`src/rtl/multdiv_iter.sv`:
```
`default_nettype none
// +--------------------------------------------------------------------------+
// | multdiv_iter: iterative signed multiply (shift-add or radix-4 Booth when  |
// | MULTDIV_BOOTH_EN is defined) and restoring divide.          Rev 1.0       |
// +--------------------------------------------------------------------------+
module multdiv_iter #(
  parameter int WIDTH = 32
) (
  input  logic             clock,
  input  logic             reset,
  input  logic             ctrl_MULT,
  input  logic             ctrl_DIV,
  input  logic [WIDTH-1:0] data_operandA,
  input  logic [WIDTH-1:0] data_operandB,
  output logic [WIDTH-1:0] data_result,
  output logic             data_exception,
  output logic             data_resultRDY,
  output logic             busy
);

  localparam int CW = $clog2(WIDTH);
`ifdef MULTDIV_BOOTH_EN
  localparam int MUL_STEPS = WIDTH / 2;
  localparam int MQ_W      = WIDTH + 1;
`else
  localparam int MUL_STEPS = WIDTH;
  localparam int MQ_W      = WIDTH;
`endif
  localparam logic [CW-1:0]    MUL_LAST = CW'(MUL_STEPS - 1);
  localparam logic [CW-1:0]    DIV_LAST = CW'(WIDTH - 1);
  localparam logic [WIDTH-1:0] MIN_VAL  = {1'b1, {(WIDTH-1){1'b0}}};

  typedef enum logic [1:0] {IDLE = 2'd0, MUL = 2'd1, DIV = 2'd2, DONE = 2'd3} state_t;

  state_t             state;
  logic [CW-1:0]      count;
  logic [2*WIDTH-1:0] mcand, acc;
  logic [MQ_W-1:0]    mq;
  logic [WIDTH-1:0]   rem, quo, dvsr;
  logic               neg_q, div_zero, div_ovf;

  logic [2*WIDTH-1:0] mul_addend, acc_next, mcand_next;
  logic [MQ_W-1:0]    mq_next;
  logic [WIDTH:0]     mul_top;
  logic               mul_ovf;
  logic [WIDTH:0]     div_shift, div_diff;
  logic               div_ge;
  logic [WIDTH-1:0]   rem_next, quo_next, quo_signed;

  always_comb begin
    mul_addend = '0;
`ifdef MULTDIV_BOOTH_EN
    // mq[2:0] is the current Booth triple {b(2i+1), b(2i), b(2i-1)}
    case (mq[2:0])
      3'b001, 3'b010: mul_addend = mcand;
      3'b011:         mul_addend = mcand << 1;
      3'b100:         mul_addend = -(mcand << 1);
      3'b101, 3'b110: mul_addend = -mcand;
      default:        mul_addend = '0;
    endcase
    mq_next    = {{2{mq[MQ_W-1]}}, mq[MQ_W-1:2]};
    mcand_next = mcand << 2;
`else
    // The multiplier's sign bit carries negative weight in the final step
    if (mq[0]) mul_addend = (count == MUL_LAST) ? -mcand : mcand;
    mq_next    = {mq[MQ_W-1], mq[MQ_W-1:1]};
    mcand_next = mcand << 1;
`endif
    acc_next = acc + mul_addend;
    mul_top  = acc_next[2*WIDTH-1:WIDTH-1];
    mul_ovf  = !((&mul_top) || !(|mul_top));

    div_shift  = {rem, quo[WIDTH-1]};
    div_diff   = div_shift - {1'b0, dvsr};
    div_ge     = !div_diff[WIDTH];
    rem_next   = div_ge ? div_diff[WIDTH-1:0] : div_shift[WIDTH-1:0];
    quo_next   = {quo[WIDTH-2:0], div_ge};
    quo_signed = neg_q ? -quo_next : quo_next;
  end

  always_ff @(posedge clock) begin
    if (reset) begin
      state          <= IDLE;
      count          <= '0;
      mcand          <= '0;
      acc            <= '0;
      mq             <= '0;
      rem            <= '0;
      quo            <= '0;
      dvsr           <= '0;
      neg_q          <= 1'b0;
      div_zero       <= 1'b0;
      div_ovf        <= 1'b0;
      data_result    <= '0;
      data_exception <= 1'b0;
      data_resultRDY <= 1'b0;
      busy           <= 1'b0;
    end else begin
      data_resultRDY <= 1'b0;
      if (ctrl_MULT) begin
        state <= MUL;
        busy  <= 1'b1;
        count <= '0;
        acc   <= '0;
        mcand <= {{WIDTH{data_operandA[WIDTH-1]}}, data_operandA};
`ifdef MULTDIV_BOOTH_EN
        mq    <= {data_operandB, 1'b0};
`else
        mq    <= data_operandB;
`endif
      end else if (ctrl_DIV) begin
        state    <= DIV;
        busy     <= 1'b1;
        count    <= '0;
        rem      <= '0;
        quo      <= data_operandA[WIDTH-1] ? -data_operandA : data_operandA;
        dvsr     <= data_operandB[WIDTH-1] ? -data_operandB : data_operandB;
        neg_q    <= data_operandA[WIDTH-1] ^ data_operandB[WIDTH-1];
        div_zero <= (data_operandB == '0);
        div_ovf  <= (data_operandA == MIN_VAL) && (data_operandB == '1);
      end else begin
        case (state)
          MUL: begin
            acc   <= acc_next;
            mq    <= mq_next;
            mcand <= mcand_next;
            count <= count + 1'b1;
            if (count == MUL_LAST) begin
              state          <= DONE;
              busy           <= 1'b0;
              count          <= '0;
              data_resultRDY <= 1'b1;
              data_result    <= acc_next[WIDTH-1:0];
              data_exception <= mul_ovf;
            end
          end
          DIV: begin
            rem   <= rem_next;
            quo   <= quo_next;
            count <= count + 1'b1;
            if (count == DIV_LAST) begin
              state          <= DONE;
              busy           <= 1'b0;
              count          <= '0;
              data_resultRDY <= 1'b1;
              data_result    <= div_zero ? '0 : quo_signed;
              data_exception <= div_zero || div_ovf;
            end
          end
          DONE:    state <= IDLE;
          default: state <= IDLE;
        endcase
      end
    end
  end

endmodule
`default_nettype wire

```
`config.mk`:
```
export PLATFORM = asap7
export DESIGN_NAME = multdiv_iter
export DESIGN_NICKNAME = d
export VERILOG_FILES = /design/src/rtl/multdiv_iter.sv
export SDC_FILE = /design/constraint.sdc
export NUM_CORES = 1
export LEC_CHECK = 0
export BUFFER_PORTS_ARGS = -buffer_cell BUFx2_ASAP7_75t_R
export CAP_MARGIN = 20
export CORE_MARGIN = 0.75
export CORE_UTILIZATION = 47
export CORNER = BC
export CTS_BUF_LIST = BUFx16f_ASAP7_75t_R
export CTS_CLUSTER_SIZE = 20
export DETAILED_ROUTE_END_ITERATION = 8
export GPL_TIMING_DRIVEN = 0
export PLACE_DENSITY = 0.65
export SLEW_MARGIN = 10
export SYNTH_ARGS = -nofsm -noshare
export SYNTH_HDL_FRONTEND = slang
export SYNTH_SLANG_ARGS = --single-unit
```
`constraint.sdc`:
```
# times in ps, capacitances in fF
create_clock -name clock -period 640 [get_ports clock]
set_input_delay 96 -clock clock [delete_from_list [all_inputs] [get_ports clock]]
set_output_delay 96 -clock clock [all_outputs]
set_load 5 [all_outputs]
```
==> metrics.md, run 1 <==
| Metric | Value |
|---|---|
| Clock Sinks | around 300 |
| Fin worst setup slack | approximately 2.3 ps |
| Clock Skew | 7.243 ps |
| M2 WL | between 5 and 6 mm |
| Final instance area | between 400 and 500 um^2 |
| Avg WL per Cell | ~3.3 um |
| Initial Util | a little under half |
| Top cells by count, synth | NAND2x1 (310), DFFHQNx1 (301), AO21x1 (289) |
| Die area | 1002 um^2 |
| Period Utilization, post-route | around 100% |
| Worst slew pin tran | about 110 ps |
| Main area contributors after synthesis | DFFHQNx1 (21%), OA211x2 (7.2%), XNOR2x2 (6.8%), NAND2x1 (6.3%), AO21x1 (5.9%) |
| CP max-delay cell | DFFHQNx1 |
| Hold Violations, Final | 0 |
| Largest net degree at the start of global routing | 38 |
| Synth top area share | a little over 20% |
| Layout cell share with drive strength beyond 1 | around 40% |
| Highest clock rate | between 1500 and 2000 MHz |
| Worst stage delay on the critical path | between 40 and 50 ps |
| Worst setup SP type | flip-flop |
| Sequential cell area fraction in the yosys report | about a fifth |
| Initial DRC count | 977 |
| Max-slew headroom | roughly 66% |
| DR pass1 iterations | 5 |
| Overall die width | 31.65 um |
| Total core area | ~900 um^2 |
| Setup CP Type | reg2reg |
| Peak supply drop | roughly 0.0030 V |
| Setup total negative slack | 0 ps |
| Hold WC Path Type | reg2reg |
| N_diodes | 0 |
| Clock transition at path regs | 13 ps |
| Fillers | just over 5,000 |
| Most used cell, CP | OR4x1 |
| Hold WS | 41.37 ps |
| Area delta synth->final | 5.467% |
| DR vias/cell | 9.190 |
| Gp weighted congestion | 0.6659 |
| Crit Path Max Fanout | 19 |
| Fin nets | 3,870 |
| Syn_nets | between 3,000 and 4,000 |
| Synthesized area | approximately 430 um^2 |
| Total global routing overflow | 0 |
| Largest area contributor in the netlist | DFFHQNx1 |
| Vert. Die Dim | roughly 32 um |
| Routed wl M4 | between 1.5 and 2 mm |
| Post-route DRC | 0 |
| IO Port Bufs | between 90 and 100 |
| WL M3 | 6.375 mm |
| Distinct cells, synth | between 40 and 50 |
| Pre-CTS WS | -58.49 ps |
| CTS tree | built |
| Most frequent cell after synthesis | NAND2x1 |
| Avg Cell Area, Syn | 0.1160 um^2 |
| HPWL Detailed | about 11 mm |
| Root Buffer | BUFx16f |
| Routed WL | roughly 14 mm |
| H-tree levels | 1 |
| Clock buffer depth | 3 |
| RSZ-0062 raised after global routing | false |
| Maxcap violations | 0 |
| Leakage | between 0.3 and 0.4 uW |
| Critical Path End Type | flip-flop |
| Antenna viol nets, final | 0 |
| Ys Warns | 1 |
| Fin crit period | about 640 ps |
| Crit-path cells | BUFx2, INVx2, BUFx4f, BUFx2, AND3x1, FAx1, NOR2x1, OA211x2, OA31x2, AO31x2, AO21x1, AO21x1, AO21x1, AOI221x1, OA21x2, XNOR2x2, OR4x1, OR4x1, OR4x1, OR4x1, AO31x2 |
| Ys flop type | DFFHQNx1 |
| Placed Area | approximately 440 um^2 |
| Global-route wire length before repair | between 15 and 20 mm |
| Final Core Density | 49.90% |
| CTS buffer count | 21 |
| Crit path DAT | slightly below 700 ps |
| Vias post-DR | about 38,000 |
| Post-synth ARST share | 0% |
| Io pins | between 100 and 150 |
| Slew Viols, Final | 0 |
| CP required | 695 ps |
| Global Route Usage Sum | between 10% and 20% |
| Vias in the first global route | 31,020 |
| Yosys reg bits | 301 |
| Worst-skew pair later-pin latency | 64 ps |
| Status | finished, final reports clean |
| FP Rows | around 110 |
| Syn Inst Count | ~3,700 |
| Pwr dens | roughly 4400 nW/um^2 |
| Final Setup Violations | 0 |
[per-layer routing]
| metal | vias to the layer above | track usage (%) | part of all wire (%) |
|---|---|---|---|
| M5 | 18 | 1.798 | 1.8 |
| M2 | 21040 | 38.44 | 38 |
| M6 | 7 | 0.02505 | 0.066 |
| M4 | 250 | 4.044 | 13 |
| M7 | - | 0.4325 | 0.32 |
| M3 | 2884 | 31.23 | 47 |
| M1 | 13400 | - | - |
[kinds of logic (layout without fill, tap and decap cells)]
| kind of cell | after synthesis | count (layout) | synth area share [%] |
|---|---|---|---|
| xor+xnor | 235 | 235 | 8.822 |
| flops | 301 | 301 | 20.54 |
| compound gates | 1107 | 1107 | 29.79 |
| fa+ha+maj | 60 | 60 | 1.894 |
| simple gates | 1434 | 1434 | 31.41 |
| buf+inv | 547 | 676 | 7.542 |
[worst max-delay path: cells and delay by family, from the launching register on]
family | cells | cell delay (ps)
flops | 1 | 50
compound gates | 9 | 222
simple gates | 6 | 154
fa+ha+maj | 1 | 34
xor+xnor | 1 | 30
buf+inv | 4 | 121
[sequential cells by signal, summed over array words and instances, names as in the netlist]
name,flops
acc,64
div_zero,1
div_ovf,1
count,5
data_resultRDY,1
data_result,32
state,2
quo,32
mq,32
mcand,64
rem,32
busy,1
dvsr,32
neg_q,1
data_exception,1
[where the power goes]
part / switching (uW) / internal [uW]
sequential: 28.7 / 745
combinational: 325 / 267
clock: 306 / 313
[final timing paths]
path	startpoint	endpoint	slack (ps)	cells after the start
max	mq[0]$_SDFFE_PP0P_	data_exception$_SDFFE_PP0P_	2	21
min	rem[27]$_SDFFE_PP0P_	rem[27]$_SDFFE_PP0P_	41	1
max reg2reg	mq[0]$_SDFFE_PP0P_	data_exception$_SDFFE_PP0P_	2	21
min reg2reg	rem[27]$_SDFFE_PP0P_	rem[27]$_SDFFE_PP0P_	41	1
[cells in the final DEF, fill, tap and decap left out, types with 13 or more instances in the layout]
cell and n:
NOR3x1 22, AND4x1 120, OR5x1 28, INVx1 267, BUFx2 365, AO31x2 13, AOI22x1 25, OA21x2 194
AO32x1 22, OAI21x1 107, XOR2x2 53, OR2x2 68, BUFx16f 21, AO21x1 289, OR3x1 183, DFFHQNx1 301
AND2x2 240, XNOR2x2 182, AOI211x1 13, NAND2x1 310, AND5x1 40, AND3x1 144, OA211x2 264, MAJx2 57
OA31x2 26, AO221x1 24, NOR2x1 165, OR4x1 84, AOI21x1 83, NAND3x1 30
[cell type report]
type | count | area [um^2] | share of cell area (%)
buffer | 276 | 20.34 | 4.514
clock buffer | 21 | 6.736 | 1.495
clock inverter | 16 | 1.706 | 0.3786
inverter | 267 | 11.69 | 2.595
multi-input combinational | 2836 | 307.2 | 68.19
sequential | 301 | 87.77 | 19.48
tap | 278 | 8.106 | 1.799
timing repair buffer | 96 | 6.998 | 1.553
[repair_timing]
item	4_1_cts	5_1_grt
setup endpoints to repair	1	1
hold buffers	0	0
resized for setup	4	2
gates cloned	0	0
setup buffers	0	0
[through the flow]
stage / total power, uW / instances
global route: 2024 / 4091
CTS: 1979 / 4091
detailed placement: 1378 / 4058
global placement: 1377 / 4058
floorplan: 1279 / 3684
finish: 1985 / 4091
Power figures use the tool's default switching activity.
==> run 2, diff against run 1 <==
--- a/config.mk
+++ b/config.mk
@@ -5,6 +5,7 @@
 export SDC_FILE = /design/constraint.sdc
 export NUM_CORES = 1
 export LEC_CHECK = 0
+export ABC_AREA = 1
 export BUFFER_PORTS_ARGS = -buffer_cell BUFx2_ASAP7_75t_R
 export CAP_MARGIN = 20
 export CORE_MARGIN = 0.75
==> run 2 against run 1 <==
  * Power increased by 0.28%
  * Synthesized cell count increased by 11%
  * Non-clock buffer count decreased by 96
  * Worst setup slack improved by 82 ps
  * Wire length decreased by 7.4%
  * Maximum frequency increased by 15%
  * Sequential cell count unchanged
  * Register-to-register slack improved by 82 ps
  * Synthesized area increased by 6.3%
==> metrics.md, run 2 <==
| Metric | Value |
|---|---|
| Initial DRC count | between 500 and 600 |
| Final Setup Violations | 0 |
| Slew Viols, Final | 0 |
| Highest clock rate | 1800 MHz |
| Crit path DAT | around 610 ps |
| Main area contributors after synthesis | DFFHQNx1 (19%), NAND2x1 (10%), AOI21x1 (9.5%), NOR2x1 (8.2%), OAI21x1 (7.1%) |
| Distinct cells, synth | 44 |
| Maxcap violations | 0 |
| Period Utilization, post-route | between 80 and 90% |
| Syn_nets | 4,154 |
| Leakage | about 0.31 uW |
| Commonest cells after routing, fill and taps aside | INVx1 (550), NAND2x1 (529), NOR2x1 (428) |
| Vias post-DR | around 35,000 |
| Pwr dens | approximately 4200 nW/um^2 |
| Vias in the first global route | 30,300 |
| Flop2flop setup slack | 84 ps |
| Clock buffer depth | 3 |
| Area delta synth->final | 5.241% |
| Ys Warns | 1 |
| Io pins | slightly above 100 |
| Biggest regs | acc: 64 flops, mcand: 64 flops |
| Synthesized area | ~450 um^2 |
| Hold Violations, Final | 0 |
| Worst setup SP type | flip-flop |
| Switch share | between 30% and 40% |
| Sequential cell area fraction in the yosys report | about a fifth |
| Post_cts resized | 0 |
| Crit path from | count[4]$_SDFFE_PP0P_ |
| CTS buffer count | 20 |
| Final Core Density | approximately half |
| Total core area | 955.7 um^2 |
| Combinational Power Share | a little under a third |
| Fillers | between 5,000 and 6,000 |
| Most frequent cell after synthesis | INVx1 |
| Root Buffer | BUFx16f |
| Hold WC Path Type | reg2reg |
| Fin nets | between 4,000 and 5,000 |
| Post-synth ARST share | 0% |
| P_sw | 683.5 uW |
| Top cells by count, synth | INVx1 (546), NAND2x1 (529), NOR2x1 (428) |
| Overall die width | around 33 um |
| Worst-skew pair later-pin latency | approximately 64 ps |
| N_diodes | 0 |
| Largest net degree at the start of global routing | 21 |
| CTS tree | built |
| Setup total negative slack | 0 ps |
| Avg WL per Cell | ~2.8 um |
| IO Port Bufs | between 90 and 100 |
| Clock power share | 30.9% |
| Initial Util | 47.54% |
| Die area | about 1100 um^2 |
| Setup CP Type | reg2reg |
| Ys flop type | DFFHQNx1 |
| Syn Inst Count | roughly 4,100 |
| RSZ-0062 raised after global routing | false |
| Largest area contributor in the netlist | DFFHQNx1 |
| Global Route Usage Sum | between 10 and 15% |
| Internal power | 1307 uW |
| Yosys reg bits | roughly 300 |
| Worst slew pin tran | about 99 ps |
| Fin crit period | between 500 and 600 ps |
| Vert. Die Dim | 32.59 um |
| Layout cell share with drive strength beyond 1 | about a quarter |
| Status | finished, final reports clean |
| HPWL Detailed | between 10 and 15 mm |
| Postcts setup bufs | 0 |
| Synth top area share | 19.32% |
| Post-route DRC | 0 |
| FP Rows | between 100 and 150 |
| Antenna viol nets, final | 0 |
| Worst r2r path cells | 26 |
| Post-CTS Hold Buffers | 0 |
| Reg2reg start | count[4]$_SDFFE_PP0P_ |
| DR pass1 iterations | 4 |
| Clock transition at path regs | about 14 ps |
| DR vias/cell | a little under 8 |
| R2r endpoint | data_exception$_SDFFE_PP0P_ |
| Commonest non-fill, non-tap cell in the layout | INVx1 |
| Total global routing overflow | 0 |
| Avg Cell Area, Syn | around 0.11 um^2 |
| Clock Skew | roughly 8.6 ps |
| Peak supply drop | 0.002709 V |
| Clock Sinks | 301 |
| Gp weighted congestion | about 0.65 |
| Setup crit end | data_exception$_SDFFE_PP0P_ |
| Critical Path End Type | flip-flop |
| CP required | slightly below 700 ps |
| Routed WL | between 10 and 15 mm |
| Max-slew headroom | 68.92% |
| Sequential Power Share | 39.0% |
| Crit Path Max Fanout | 10 |
| H-tree levels | 1 |
| Global-route wire length before repair | roughly 18 mm |
[run 2: cell types whose count changed in the layout (fill, tap and decap cells not counted), sizes merged, moves of 170 or more]
| cell | before | now |
|---|---|---|
| NOR2 | 165 | 471 |
| AOI21 | 83 | 370 |
| OR3 | 183 | 2 |
| INV | 281 | 580 |
| NAND2 | 310 | 577 |
| OA211 | 264 | 12 |
| OAI21 | 107 | 277 |
[run 2: critical path, cell delays in order, from the launching register on]
cell and delay, ps:
DFFHQNx1 48, INVx1 15, NAND3x1 20, BUFx2 38, BUFx2 40, NAND2x1 18
AOI21x1 19, FAx1 22, INVx1 15, NAND3x1 17, OAI21x1 19, NAND2x1 15
AOI21x1 15, NAND2x1 18, NAND2x1 12, AOI21x1 22, NOR2x1 18, NOR2x1 14
XNOR2x2 32, AND2x2 17, NAND2x1 12, NOR2x1 9, NAND2x1 13, NOR2x1 10
NAND3x1 20, AOI21x1 15, OAI21x1 10
[run 2: cells by family after synthesis]
family                     count (synthesis)  synth area share (%)
AOI/OAI and AO/OA                       1309                 31.82
xor gates and xnor gates                 194                 6.852
adders and majority gates                 13                0.4236
buffers and inverters                    748                 8.543
DFF                                      301                 19.32
and+or+nand+nor                         1518                 33.04
[run 2: worst min path at each step]
stage / cells after the start / slack [ps] / to / from
2_1_floorplan: 1 / 40 / mq[10]$_SDFFE_PP0P_ / mq[10]$_SDFFE_PP0P_
3_3_place_gp: 1 / 41 / mq[10]$_SDFFE_PP0P_ / mq[10]$_SDFFE_PP0P_
3_5_place_dp: 1 / 41 / mq[4]$_SDFFE_PP0P_ / mq[4]$_SDFFE_PP0P_
4_1_cts: 1 / 38 / mq[3]$_SDFFE_PP0P_ / mq[4]$_SDFFE_PP0P_
5_1_grt: 1 / 39 / mq[16]$_SDFFE_PP0P_ / mq[17]$_SDFFE_PP0P_
6_report: 1 / 39 / mq[4]$_SDFFE_PP0P_ / mq[5]$_SDFFE_PP0P_
[run 2: stage by stage]
| step | instance area (um^2) | worst slack [ps] | hold slack (ps) | total power (uW) | std cells |
|---|---|---|---|---|---|
| 6_report | 478.1 | 84.48 | 38.53 | 1991 | 4501 |
| 3_5_place_dp | 469.8 | 93.68 | 41.23 | 1392 | 4467 |
| 4_1_cts | 478.1 | 95.92 | 38.32 | 1992 | 4501 |
| 5_1_grt | 478.1 | 72.19 | 39.06 | 2039 | 4501 |
| 3_3_place_gp | 469.8 | 95.02 | 41.25 | 1389 | 4467 |
| 2_1_floorplan | 454.3 | 172.0 | 40.11 | 1302 | 4083 |
[run 2: power groups by stage]
| stage | clock network (uW) | logic, uW | registers, uW |
|---|---|---|---|
| 2_1_floorplan | 0 | 510 | 792 |
| 3_3_place_gp | 0 | 591 | 798 |
| 3_5_place_dp | 0 | 594 | 798 |
| 4_1_cts | 620 | 595 | 777 |
| 5_1_grt | 642 | 620 | 777 |
| 6_report | 615 | 599 | 776 |
[run 2: area by class of cell]
class	count	area (um^2)	share of cell area [%]
plain buffers	178	13.47	2.818
clock buffers	22	7.057	1.476
clock inverters	12	1.268	0.2653
inverters	570	25.34	5.300
multi-input cells	3034	327.7	68.55
flip-flops and latches	301	87.77	18.36
well taps	286	8.340	1.744
repair buffers	98	7.144	1.494
[run 2: layer usage]
| metal | track usage, % | wire (um) | vias up |
|---|---|---|---|
| M1 | - | - | 13530 |
| M2 | 36.06 | 5298 | 19520 |
| M3 | 26.31 | 5710 | 2112 |
| M4 | 3.346 | 1371 | 143 |
| M5 | 1.444 | 180 | 2 |
| M6 | 0 | 0 | 0 |
| M7 | 0 | 0 | - |
